File: src/rtl/intersection_phase_ctrl.sv
// Traffic-light phase sequencer for a two-way intersection with a pedestrian
// walk phase inserted after an all-red clearance whenever a request is latched.
module intersection_phase_ctrl #(
  parameter int GREEN_TICKS  = 15,
  parameter int YELLOW_TICKS = 3,
  parameter int ALLRED_TICKS = 2,
  parameter int WALK_TICKS   = 10
) (
  input  logic       clk,
  input  logic       rst,
  input  logic       tick,
  input  logic       ped_req,
  output logic [2:0] phase,
  output logic [1:0] ns_light,
  output logic [1:0] ew_light,
  output logic       walk,
  output logic       ped_ack,
  output logic       ped_pending,
  output logic [7:0] timer_value
);

  typedef enum logic [2:0] {
    NS_G  = 3'd0,
    NS_Y  = 3'd1,
    AR_NS = 3'd2,
    EW_G  = 3'd3,
    EW_Y  = 3'd4,
    AR_EW = 3'd5,
    WALK  = 3'd6,
    BAD   = 3'd7
  } phase_t;

  localparam logic [1:0] LAMP_GREEN  = 2'b00;
  localparam logic [1:0] LAMP_YELLOW = 2'b01;
  localparam logic [1:0] LAMP_RED    = 2'b10;

  // Timer reload values: a phase of N ticks counts N-1 down to 0.
  localparam logic [7:0] L_GREEN  = 8'(GREEN_TICKS - 1);
  localparam logic [7:0] L_YELLOW = 8'(YELLOW_TICKS - 1);
  localparam logic [7:0] L_ALLRED = 8'(ALLRED_TICKS - 1);
  localparam logic [7:0] L_WALK   = 8'(WALK_TICKS - 1);

  phase_t     r_phase;
  logic [7:0] r_timer;
  logic       r_pending;
  logic       r_ack;
  logic       r_dir_ew;   // 1: walk resumes into EW_G, 0: into NS_G

  always_ff @(posedge clk) begin
    if (rst) begin
      r_phase   <= AR_EW;
      r_timer   <= L_ALLRED;
      r_pending <= 1'b0;
      r_ack     <= 1'b0;
      r_dir_ew  <= 1'b0;
    end else begin
      r_ack <= 1'b0;
      if (ped_req && r_phase != WALK)
        r_pending <= 1'b1;

      if (r_phase == BAD) begin
        r_phase <= AR_EW;
        r_timer <= L_ALLRED;
      end else if (tick) begin
        if (r_timer != 8'd0) begin
          r_timer <= r_timer - 8'd1;
        end else begin
          // Walk entry clears the request; this later assignment wins over the set above.
          case (r_phase)
            NS_G: begin
              r_phase <= NS_Y;
              r_timer <= L_YELLOW;
            end
            NS_Y: begin
              r_phase <= AR_NS;
              r_timer <= L_ALLRED;
            end
            AR_NS: begin
              if (r_pending) begin
                r_phase   <= WALK;
                r_timer   <= L_WALK;
                r_dir_ew  <= 1'b1;
                r_pending <= 1'b0;
                r_ack     <= 1'b1;
              end else begin
                r_phase <= EW_G;
                r_timer <= L_GREEN;
              end
            end
            EW_G: begin
              r_phase <= EW_Y;
              r_timer <= L_YELLOW;
            end
            EW_Y: begin
              r_phase <= AR_EW;
              r_timer <= L_ALLRED;
            end
            AR_EW: begin
              if (r_pending) begin
                r_phase   <= WALK;
                r_timer   <= L_WALK;
                r_dir_ew  <= 1'b0;
                r_pending <= 1'b0;
                r_ack     <= 1'b1;
              end else begin
                r_phase <= NS_G;
                r_timer <= L_GREEN;
              end
            end
            WALK: begin
              r_phase <= r_dir_ew ? EW_G : NS_G;
              r_timer <= L_GREEN;
            end
            default: begin
              r_phase <= AR_EW;
              r_timer <= L_ALLRED;
            end
          endcase
        end
      end
    end
  end

  always_comb begin
    ns_light = LAMP_RED;
    ew_light = LAMP_RED;
    walk     = 1'b0;
    case (r_phase)
      NS_G:    ns_light = LAMP_GREEN;
      NS_Y:    ns_light = LAMP_YELLOW;
      EW_G:    ew_light = LAMP_GREEN;
      EW_Y:    ew_light = LAMP_YELLOW;
      WALK:    walk     = 1'b1;
      default: ;
    endcase
  end

  assign phase       = r_phase;
  assign timer_value = r_timer;
  assign ped_pending = r_pending;
  assign ped_ack     = r_ack;

endmodule

File: config.mk
export PLATFORM = ihp-sg13g2
export DESIGN_NAME = intersection_phase_ctrl
export DESIGN_NICKNAME = d
export VERILOG_FILES = /design/src/rtl/intersection_phase_ctrl.sv
export SDC_FILE = /design/constraint.sdc
export NUM_CORES = 1
export LEC_CHECK = 0
export ABC_AREA = 1
export BUFFER_PORTS_ARGS = -buffer_cell sg13g2_buf_1
export CORE_MARGIN = 35
export CORE_UTILIZATION = 30
export CTS_BUF_LIST = sg13g2_buf_16
export CTS_CLUSTER_SIZE = 8
export DETAILED_ROUTE_END_ITERATION = 16
export PLACE_DENSITY = 0.59
export SLEW_MARGIN = 20
export SYNTH_ARGS = -nofsm -noshare
export SYNTH_HDL_FRONTEND = slang
export SYNTH_SLANG_ARGS = --single-unit
File: constraint.sdc
create_clock -name clk -period 1.3 [get_ports clk]
set_clock_uncertainty 0.1 [all_clocks]
set_input_delay 0.13 -clock clk [delete_from_list [all_inputs] [get_ports clk]]
set_output_delay 0.13 -clock clk [all_outputs]
set_load 0.03 [all_outputs]
* After elaboration in Yosys (flattened, before gate mapping)
Cells that the tools add are included.
** Operators by class
- Reductions and logical operators :: 10
- Add/subtract/negate cells :: 1
- Bitwise operators :: 4
- Equal/unequal tests :: 10
- Mux-type cells :: 20
** Operator list (number)
- $pmux W3 S6 :: 1
- $eq A3 B3 Y1 const B :: 4
- $pmux W4 S3 :: 1
- $mux W1 :: 10
- $mux W3 :: 3
- $mux W8 :: 1
- $pmux W2 S2 :: 2
- $reduce_bool A8 Y1 :: 1
- $sub A8 B1 Y8 const B :: 1
- $eq A3 B2 Y1 const B :: 2
- $reduce_and A6 Y1 :: 1
- $reduce_or A2 Y1 :: 3
- $reduce_or A5 Y1 :: 1
- $ne A2 B2 Y1 const B :: 2
- $not A1 Y1 :: 4
- $eq A3 B1 Y1 const B :: 1
- $logic_not A3 Y1 :: 1
- $ne A3 B3 Y1 const B :: 1
- $mux W2 :: 1
- $pmux W1 S2 :: 1
- $reduce_and A2 Y1 :: 1
- $reduce_bool A2 Y1 :: 1
- $logic_and A1 B1 Y1 :: 1
** Storage, ports and cells
- Output and inout bits :: 18
- Register bits :: 14

* Longest topological paths before layout
Gate-level depths: netlist of run 1.
- Depth in word-level cells :: 8
- Mapped depth :: 9
- Depth with buffers taken out :: 9

* Least setup slack after synthesis of run 1
OpenSTA, ideal clock, no wires.
- Path type :: reg-to-reg
- From :: reg r_phase[2] (netlist: phase[2])
- To :: reg r_timer[1] (netlist: timer_value[1])
- Path slack :: 0.017 ns
- Clock period less this slack :: 1.283 ns
- Stages on the path, launching flop included :: 9
- Data required time :: 1.080 ns
- Path buffers :: 0
- Arrival :: 1.064 ns
- Setup time :: 0.120 ns
- Cell sequence :: dfrbpq_1 > inv_1 > nor2_1 > inv_1 > nand2_1 > nand3_1 > nand2_1 > nor2b_1 > nor2b_1
** Between the ends
- Word-level cells in the longest chain between the ends :: 4
- Elaborated cells between the ends (all ways) :: 11
** RTL lines
- from (decl) :: line 43 : phase_t r_phase;
- from (signal assigned) :: line 111 : r_phase <= r_dir_ew ? EW_G : NS_G;
- $eq A3 B2 Y1, or another cell as far along :: line 69 : case (r_phase)
- $reduce_or A2 Y1 (no line)
- $pmux W4 S3 :: line 69
- $mux W8 :: line 65 : if (r_timer != 8'd0) begin
- to (signal assigned) :: line 66 : r_timer <= r_timer - 8'd1;
- to (decl) :: line 44 : logic [7:0] r_timer;
Parallel ways exist; a longest one is shown, timed or not.
A chain may end at the register's enable or synchronous reset.

* Final worst setup path of run 1
- From :: reg r_timer[4] (netlist: timer_value[4])
- To :: reg r_dir_ew
** Between the ends
- Word-level cells in the longest chain between the ends :: 3
** RTL lines
- $reduce_bool A8 Y1 :: line 65
- $not A1 Y1 (no line)
- $reduce_and A6 Y1 (no line)
- to (signal assigned) :: line 55 : r_dir_ew <= 1'b0;
- to (signal assigned) :: line 82 : r_dir_ew <= 1'b1;
- to (signal assigned) :: line 102 : r_dir_ew <= 1'b0;
- to (decl) :: line 47 : logic r_dir_ew;
No other way between the ends.

==> results of run 1 <==
registers in the layout (all words and copies together) (netlist names):
name / cells
ped_pending: 1
phase: 3
r_dir_ew: 1
timer_value: 8
ped_ack: 1
cell type report:
class,instances,area share [%]
tie,14,5.41
clock buffer,3,7.25
inverter,16,4.64
timing repair buffer,22,8.50
multi-input combinational,79,37.7
sequential,14,36.5
power by group through the flow:
stage	clock network (uW)	logic [uW]	registers (uW)
6_report	453	600	790
5_1_grt	476	672	802
4_1_cts	461	615	790
3_5_place_dp	0	612	795
3_3_place_gp	0	615	792
2_1_floorplan	0	364	870
layer usage:
metal / track usage [%] / part of all wire (%)
Metal2: 4.68 / 49
Metal3: 4.07 / 51
Metal4: 0 / 0.13
Metal5: 0 / 0
worst max-delay path by stage:
stage                                start  cells after the start                           to  slack, ns
2_1_floorplan        phase[2]$_SDFFE_PP1P_                      8  timer_value[1]$_SDFFE_PP0P_       0.02
3_3_place_gp   timer_value[4]$_SDFFE_PP0P_                      8  timer_value[1]$_SDFFE_PP0P_       0.13
3_5_place_dp   timer_value[4]$_SDFFE_PP0P_                      7        r_dir_ew$_SDFFE_PP0P_       0.13
4_1_cts        timer_value[4]$_SDFFE_PP0P_                      7        r_dir_ew$_SDFFE_PP0P_       0.12
5_1_grt        timer_value[4]$_SDFFE_PP0P_                      7        r_dir_ew$_SDFFE_PP0P_       0.02
6_report       timer_value[4]$_SDFFE_PP0P_                      7        r_dir_ew$_SDFFE_PP0P_       0.13
synthesized netlist by cell type, types with 3 or more instances:
cell type | count | area share (%)
inv_1 | 16 | 5.8
nand2_2 | 3 | 2.2
o21ai_1 | 5 | 3.0
nor3_1 | 4 | 2.4
nand3_1 | 12 | 7.3
nor2_1 | 13 | 6.3
a21oi_1 | 7 | 4.2
nand2_1 | 17 | 8.3
dfrbpq_1 | 14 | 46
nor2_2 | 5 | 3.6
cells by family after synthesis:
kind of cell	count (synthesis)
AND/OR/NAND/NOR	63
buffers and inverters	17
flip-flops	14
AO/OA/AOI/OAI	13
XOR/XNOR	3
other	1
metrics by stage:
step	worst slack (ns)	hold WS [ns]	utilization (%)	std cells	power (uW)
6_report	0.134	0.0565	41.7	148	1840
5_1_grt	0.0205	0.0604	41.7	148	1950
4_1_cts	0.121	0.0514	41.7	148	1870
3_5_place_dp	0.130	0.184	38.7	145	1410
3_3_place_gp	0.131	0.184	38.7	145	1410
2_1_floorplan	0.0166	0.0859	-	124	1230
==> results.ini, run 1 <==
[setup_path]
reg2regPathDepth=7
cp_slowest_cell=nand3_1
critPathTopFamily=simple AND/OR/NAND/NOR gates
crit_buf_inv=0
critPathLaunchType=flop
r2r_slack_ns=0.13
r2r_end=r_dir_ew$_SDFFE_PP0P_
path_max_fanout=6
end_kind=flop
required_ns=1.20
critPathKind=reg -> reg
crit_chain=nor2_2, nand2_2, nor2_2, nand3_1, nor2b_2, nand3_1, nand2_1
critPathArrivalTime_ns=1.07
r2r-start=timer_value[4]$_SDFFE_PP0P_
slowest_delay_ns=0.25

[layout]
final-seq-area_um2=686
final_common_cell=buf_1
antenna_cells=0
multiInputGateArea_um2=708
drive_gt1_share_pct=8.11
final_area_mm2=0.00188
nNetsFinal=154
layout_common_cells=buf_1, nand2_1, inv_1
area_growth_pct=25.6
n_fill_cell=294

[clock_tree]
postCtsSetupRepairBufs=0
clkLatencyLatePin_ns=0.12
htreeDepth=1
clock_sinks=14
cts_resized=0
cts_buffers=3
cts_tree=built
cts_max_path_buffers=2
root_buffer=buf_16
cts.clk_slew.worst_paths_ns=0.02
cts_hold_buf=0

[floorplan]
num_io_pins=22
die_h_um=141
coreArea_mm2=0.00450
die_x_um=141
rows=17
dieArea_mm2=0.0198
initial_core_util_pct=33.2
taps=0

[outcome]
status=finished clean

[drt]
wl_metal2_um=1550
drtAntennaViolNets=0
wl_metal4_um=4
wire_per_inst_um=21.3
wl_metal3_um=1590
drc_errors=0
wirelength_um=3150
vias=757
drt-pass1-iter-count=4
drt_iter0_drc=26
viasPerCell=5.11

[timing]
setup_violations=0
tightest_slew_ns=0.277
maxSlewHeadroom_pct=88.9
fmax_ghz=0.857
rsz0062_at_grt=no
finalCritPeriodShare_pct=89.7
drv_fanout=0
drv_slew=0
hold_viol_final=0
period_minus_slack_ns=1.17
setup_tns_ns=0

[grt]
grt-ovfl-total=0
grt_pass1_vias=778
grt_pass1_wl_um=4800
antenna_found_initial=0
grt_max_degree=9
grt.total_usage_pct=2.18

[hold_path]
worstHoldStart=rst
hold_depth=2
min_path_type=in -> reg
min_to=ped_ack$_SDFF_PP0_

[power]
swShare_pct=32.2
power_frac_comb_pct=32.6
p_sw_uw=594
peakVddDrop_uv=8680
power_leakage_uw=0.171
power.density_mw_per_mm2=981
pwr-share-seq_pct=42.9
p_clk_share_pct=24.6
internal_power_uw=1250

[logic_synthesis]
yosysWarningCount=1
synth_xor_area_share_pct=2.91
synth_comb_area_leader=simple AND/OR/NAND/NOR gates
synthCells=111
synth-simple-area-share_pct=36.3
ys_types=21
synthesis.area_mm2=0.00150
synth_area_per_cell_um2=13.5
synth_compound_area_share_pct=8.13
synth_ff_type=dfrbpq_1
synthMuxAreaShare_pct=0
ys_seq_area_share_pct=45.9
synth-seq-cells=14

[placed_design]
gp_congestion=0.488
port_buffers=21
place_area_mm2=0.00174
hpwl_um=2710

[job]
max_cap_violations=0

(Power assumes the default switching activity.)
==> run 2: changes to the inputs <==
--- a/config.mk
+++ b/config.mk
@@ -12,7 +12,8 @@
 export CTS_BUF_LIST = sg13g2_buf_16
 export CTS_CLUSTER_SIZE = 8
 export DETAILED_ROUTE_END_ITERATION = 16
-export PLACE_DENSITY = 0.59
+export MAX_ROUTING_LAYER = Metal4
+export PLACE_DENSITY = 0.55
 export SLEW_MARGIN = 20
 export SYNTH_ARGS = -nofsm -noshare
 export SYNTH_HDL_FRONTEND = slang
==> run 2 against run 1 <==
Combinational power decreased by 1%; critical path type unchanged; first-iteration DRC count increased by 96%; final area did not move; utilization unchanged; worst hold slack improved by 0.0037 ns; power down 0.36%; worst setup slack worse by 0.015 ns; final cell count stayed put; register-to-register slack worse by 0.02 ns; sequential power about the same; sequential cell count did not move; maximum frequency fell by 1.3%.
==> results.ini, run 2 (same netlist as run 1, synthesis figures left out) <==
[outcome]
status=finished clean

[timing]
tightest_slew_ns=0.233  ; -0.0447 ns
setup_ws_ns=0.118  ; -0.0153 ns
finalCritPeriodShare_pct=90.9  ; +1.2 points
drv_fanout=0  ; unchanged
hold_viol_final=0  ; unchanged
setup_tns_ns=0  ; unchanged
drv_slew=0  ; unchanged
fmax_ghz=0.846  ; -1.3%
period_minus_slack_ns=1.18  ; +0.0153 ns
rsz0062_at_grt=no
maxSlewHeadroom_pct=90.7  ; +1.8 points
setup_violations=0  ; unchanged
hold_ws_ns=0.0602  ; +0.00371 ns

[drt]
viasPerCell=5.26  ; +2.9%
drtAntennaViolNets=0  ; unchanged
drt-pass1-iter-count=4  ; unchanged
drt_iter0_drc=51  ; +96%
drc_errors=0  ; unchanged
vias=779  ; +2.9%
wirelength_um=3130  ; -0.67%
wire_per_inst_um=21.1  ; -0.67%

[clock_tree]
clkLatencyLatePin_ns=0.12  ; about the same
cts_buffers=3  ; unchanged
cts_hold_buf=0  ; unchanged
htreeDepth=1  ; unchanged
cts_tree=built
root_buffer=buf_16
postCtsSetupRepairBufs=0  ; unchanged
cts.clk_slew.worst_paths_ns=0.02  ; about the same
cts_resized=0  ; unchanged
clock_sinks=14  ; unchanged
cts_max_path_buffers=2  ; unchanged

[grt]
grt.total_usage_pct=3.00  ; +0.82 points
grt_pass1_vias=786  ; +1.0%
grt-ovfl-total=0  ; unchanged
grt_pass1_wl_um=4840  ; +0.75%
grt_max_degree=9  ; unchanged
antenna_found_initial=0  ; unchanged

[placed_design]
port_buffers=21  ; unchanged
gp_congestion=0.584  ; +20%
hpwl_um=2710  ; about the same
place_ws_ns=0.140  ; +0.0107 ns

[setup_path]
critPathKind=reg -> reg
reg2regPathDepth=7  ; unchanged
path_max_fanout=7  ; +1
critPathLaunchType=flop
critPathArrivalTime_ns=1.09  ; +0.02 ns
crit_start=phase[1]$_SDFFE_PP0P_
r2r_slack_ns=0.12  ; -0.02 ns
cp_common_cell=nand2_1
slowest_delay_ns=0.25  ; about the same
required_ns=1.20  ; about the same
critPathTopFamily=simple AND/OR/NAND/NOR gates
crit_buf_inv=1  ; +1
r2r_end=r_dir_ew$_SDFFE_PP0P_
end_kind=flop
crit_chain=inv_1, nor2_1, nand2_1, a21oi_1, nor2b_2, nand3_1, nand2_1
r2r-start=phase[1]$_SDFFE_PP0P_
cp_slowest_cell=dfrbpq_1

[power]
power_leakage_uw=0.167  ; -2.3%
p_clk_share_pct=24.6  ; about the same
peakVddDrop_uv=11800  ; +36%
swShare_pct=32.0  ; -0.24 points
power_frac_comb_pct=32.3  ; -0.3 points
pwr-share-seq_pct=43.1  ; +0.2 points
internal_power_uw=1250  ; about the same
power.density_mw_per_mm2=978  ; -0.36%
p_sw_uw=588  ; -1.1%

[floorplan]
rows=17  ; unchanged
coreArea_mm2=0.00450  ; unchanged
die_x_um=141  ; unchanged
taps=0  ; unchanged
initial_core_util_pct=33.2  ; unchanged
die_h_um=141  ; unchanged
dieArea_mm2=0.0198  ; unchanged
num_io_pins=22  ; unchanged

[layout]
nNetsFinal=154  ; unchanged
antenna_cells=0  ; unchanged
largest_register_ffs=8  ; unchanged
final_common_cell=buf_1
layout_common_cells=buf_1, nand2_1, inv_1
drive_gt1_share_pct=8.11  ; unchanged
area_growth_pct=25.6  ; unchanged
final_core_util_pct=41.7  ; unchanged

[hold_path]
worstHoldStart=rst
min_to=ped_ack$_SDFF_PP0_
min_path_type=in -> reg
hold_depth=2  ; unchanged

[job]
max_cap_violations=0  ; unchanged

==> run 2: cell counts in the layout (fill, tap and decap cells not counted) <==
Identical to the previous run, type by type.
==> run 2: final cells by class <==
cell class | count | area, um2
fill | 310 | 2630
timing repair buffer | 22 | 160
multi-input combinational | 79 | 708
sequential | 14 | 686
inverter | 16 | 87.1
tie | 14 | 102
clock buffer | 3 | 136
==> run 2: through the flow <==
step	instances	area [um2]	power [uW]
floorplan	124	1590	1230
global placement	145	1740	1410
detailed placement	145	1740	1410
CTS	148	1880	1860
global route	148	1880	1950
finish	148	1880	1840
==> run 2: power groups by stage <==
stage | clock (uW) | combinational [uW] | sequential (uW)
5_1_grt | 472 | 669 | 805
3_3_place_gp | 0 | 613 | 792
2_1_floorplan | 0 | 364 | 870
6_report | 451 | 594 | 791
4_1_cts | 460 | 613 | 792
3_5_place_dp | 0 | 609 | 796
==> run 2: worst max path at each step <==
stage               cells after the start                           to  slack, ns
floorplan                               8  timer_value[1]$_SDFFE_PP0P_       0.02
global placement                        7        r_dir_ew$_SDFFE_PP0P_       0.17
detailed placement                      7        r_dir_ew$_SDFFE_PP0P_       0.14
CTS                                     7        r_dir_ew$_SDFFE_PP0P_       0.13
global route                            9  timer_value[1]$_SDFFE_PP0P_      0.004
finish                                  7        r_dir_ew$_SDFFE_PP0P_       0.12
==> run 2: routing by layer <==
layer   wire, um  part of all wire [%]  global-route usage [%]
Metal2      1620                    52                    5.29
Metal3      1390                    44                    3.55
Metal4       114                   3.6                       0
Metal5         0                     0                       -
==> run 2: worst reg2reg max path: cells and delay by family (launching register included) <==
kind                   cells  stage delay (ns)
AO/OA/AOI/OAI              1             0.11
buffers and inverters      1             0.11
AND/OR/NAND/NOR            5             0.51
flip-flops                 1             0.25
==> run 3: changes to the inputs <==
==> constraint.sdc (replaced) <==
create_clock -name clk -period 1.51 [get_ports clk]
set_clock_uncertainty 0.1 [all_clocks]
set_input_delay 0.151 -clock clk [delete_from_list [all_inputs] [get_ports clk]]
set_output_delay 0.151 -clock clk [all_outputs]
set_load 0.03 [all_outputs]
==> run 3 against run 2 <==
Register-to-register slack better by 0.23 ns; worst setup slack better by 0.23 ns; routed wire length is 0.58% higher; sequential share of layout area is 0.14 points higher; clock power is 13% lower; die area stayed put; worst hold slack better by 0.023 ns; final cell count is 0.68% lower; combinational power is 13% lower; critical path type unchanged; largest cell class unchanged.
==> results.ini, run 3 (same netlist as run 1, synthesis figures left out) <==
[setup_path]
r2r_end=timer_value[1]$_SDFFE_PP0P_
r2r_slack_ns=0.35  ; +0.23 ns
reg2regPathDepth=9  ; +2
critPathLaunchType=flop
required_ns=1.41  ; +0.21 ns
critPathArrivalTime_ns=1.06  ; -0.03 ns
critPathKind=reg -> reg
end_kind=flop
path_max_fanout=7  ; unchanged
r2r-start=phase[0]$_SDFFE_PP1P_
crit_start=phase[0]$_SDFFE_PP1P_

[layout]
finalNonFillerCells=147  ; -0.68%
largest_register_ffs=8  ; unchanged
final_common_cell=buf_1
area_growth_pct=25.1
drive_gt1_share_pct=8.16  ; +0.055 points
antenna_cells=0  ; unchanged
final_area_mm2=0.00187  ; -0.39%
nNetsFinal=153  ; -0.65%
n_fill_cell=300  ; -3.2%
layout_common_cells=buf_1, nand2_1, inv_1

[clock_tree]
htreeDepth=1  ; unchanged
cts_buffers=3  ; unchanged
postCtsSetupRepairBufs=0  ; unchanged
clkLatencyLatePin_ns=0.12  ; about the same
cts_hold_buf=0  ; unchanged
root_buffer=buf_16
cts_tree=built
cts.clk_slew.worst_paths_ns=0.02  ; about the same
cts_max_path_buffers=2  ; unchanged
clock_sinks=14  ; unchanged
cts_resized=0  ; unchanged

[drt]
wl_metal2_um=1690  ; +4.1%
drt_iter0_drc=21  ; -59%
wl_metal4_um=22  ; -81%
wirelength_um=3150  ; +0.58%
drtAntennaViolNets=0  ; unchanged
drc_errors=0  ; unchanged
viasPerCell=5.15  ; -2.2%
wl_metal3_um=1430  ; +3.1%
vias=757  ; -2.8%
wire_per_inst_um=21.4  ; +1.3%
drt-pass1-iter-count=4  ; unchanged

[grt]
metal3_usage_pct=3.80  ; +0.25 points
grt.total_usage_pct=3.15  ; +0.15 points
use_metal2_pct=5.47  ; +0.18 points
grt_pass1_vias=821  ; +4.5%
grt-ovfl-total=0  ; unchanged
grt_max_degree=9  ; unchanged
grt_pass1_wl_um=5000  ; +3.4%
grt_use_metal4_pct=0  ; unchanged
antenna_found_initial=0  ; unchanged
top_usage_layer=Metal2

[hold_path]
min_path_type=in -> reg
worstHoldStart=rst
hold_depth=2  ; unchanged
min_to=ped_ack$_SDFF_PP0_

[floorplan]
coreArea_mm2=0.00450  ; unchanged
die_x_um=141  ; unchanged
num_io_pins=22  ; unchanged
taps=0  ; unchanged
initial_core_util_pct=33.2  ; unchanged
die_h_um=141  ; unchanged
rows=17  ; unchanged
dieArea_mm2=0.0198  ; unchanged

[timing]
period_minus_slack_ns=1.16  ; -0.0217 ns
setup_ws_ns=0.350  ; +0.232 ns
rsz0062_at_grt=no
drv_fanout=0  ; unchanged
setup_violations=0  ; unchanged
maxSlewHeadroom_pct=89.8  ; -0.90 points
drv_slew=0  ; unchanged
fmax_ghz=0.862  ; +1.9%
tightest_slew_ns=0.255  ; +0.0226 ns
setup_tns_ns=0  ; unchanged
finalCritPeriodShare_pct=76.8  ; -14 points
hold_viol_final=0  ; unchanged

[outcome]
status=finished clean

[placed_design]
dp_cells=144  ; -0.69%
hpwl_um=2710  ; +0.24%
port_buffers=21  ; unchanged
gp_congestion=0.577  ; -1.1%
place_area_mm2=0.00173  ; -0.42%
place_ws_ns=0.358  ; +0.217 ns

[power]
total_power_uw=1590  ; -13%
power.density_mw_per_mm2=850  ; -13%
power_leakage_uw=0.170  ; +1.6%
peakVddDrop_uv=3550  ; -70%

[job]
max_cap_violations=0  ; unchanged

## run 3: stage by stage
stage                     hold WS [ns]  utilization (%)
after global placement           0.191             38.5
final                           0.0829             41.5
after detailed placement         0.196             38.5
after CTS                       0.0768             41.5
after floorplan                  0.107                -
after global routing            0.0883             41.5
## run 3: worst max path at each step
stage / end
finish: timer_value[1]$_SDFFE_PP0P_
global route: timer_value[1]$_SDFFE_PP0P_
CTS: timer_value[1]$_SDFFE_PP0P_
detailed placement: timer_value[1]$_SDFFE_PP0P_
global placement: r_dir_ew$_SDFFE_PP0P_
floorplan: timer_value[1]$_SDFFE_PP0P_
## run 3: cell type report
type / instances / area [um2] / area share, %
sequential: 14 / 686 / 36.7
tie: 14 / 102 / 5.43
inverter: 16 / 87.1 / 4.66
clock buffer: 3 / 136 / 7.27
timing repair buffer: 21 / 152 / 8.15
multi-input combinational: 79 / 708 / 37.8
## run 3: metal layers
metal / up-vias / part of all wire [%]
Metal5: - / 0
Metal4: 0 / 0.70
Metal3: 8 / 46
Metal2: 322 / 54
Metal1: 427 / -
## run 3: report_power, final
| part | internal, uW | total, uW | switching, uW |
|---|---|---|---|
| sequential | 615 | 681 | 65.5 |
| clock | 289 | 393 | 104 |
| combinational | 168 | 515 | 347 |
## run 3: worst max-delay path: stages (launching register included)
cell	delay, ns
dfrbpq_1	0.22
inv_1	0.10
nand2_1	0.09
nor2_1	0.14
inv_1	0.08
nand2_1	0.05
nand3_1	0.12
nand2_1	0.07
nor2b_1	0.04
nor2b_1	0.04
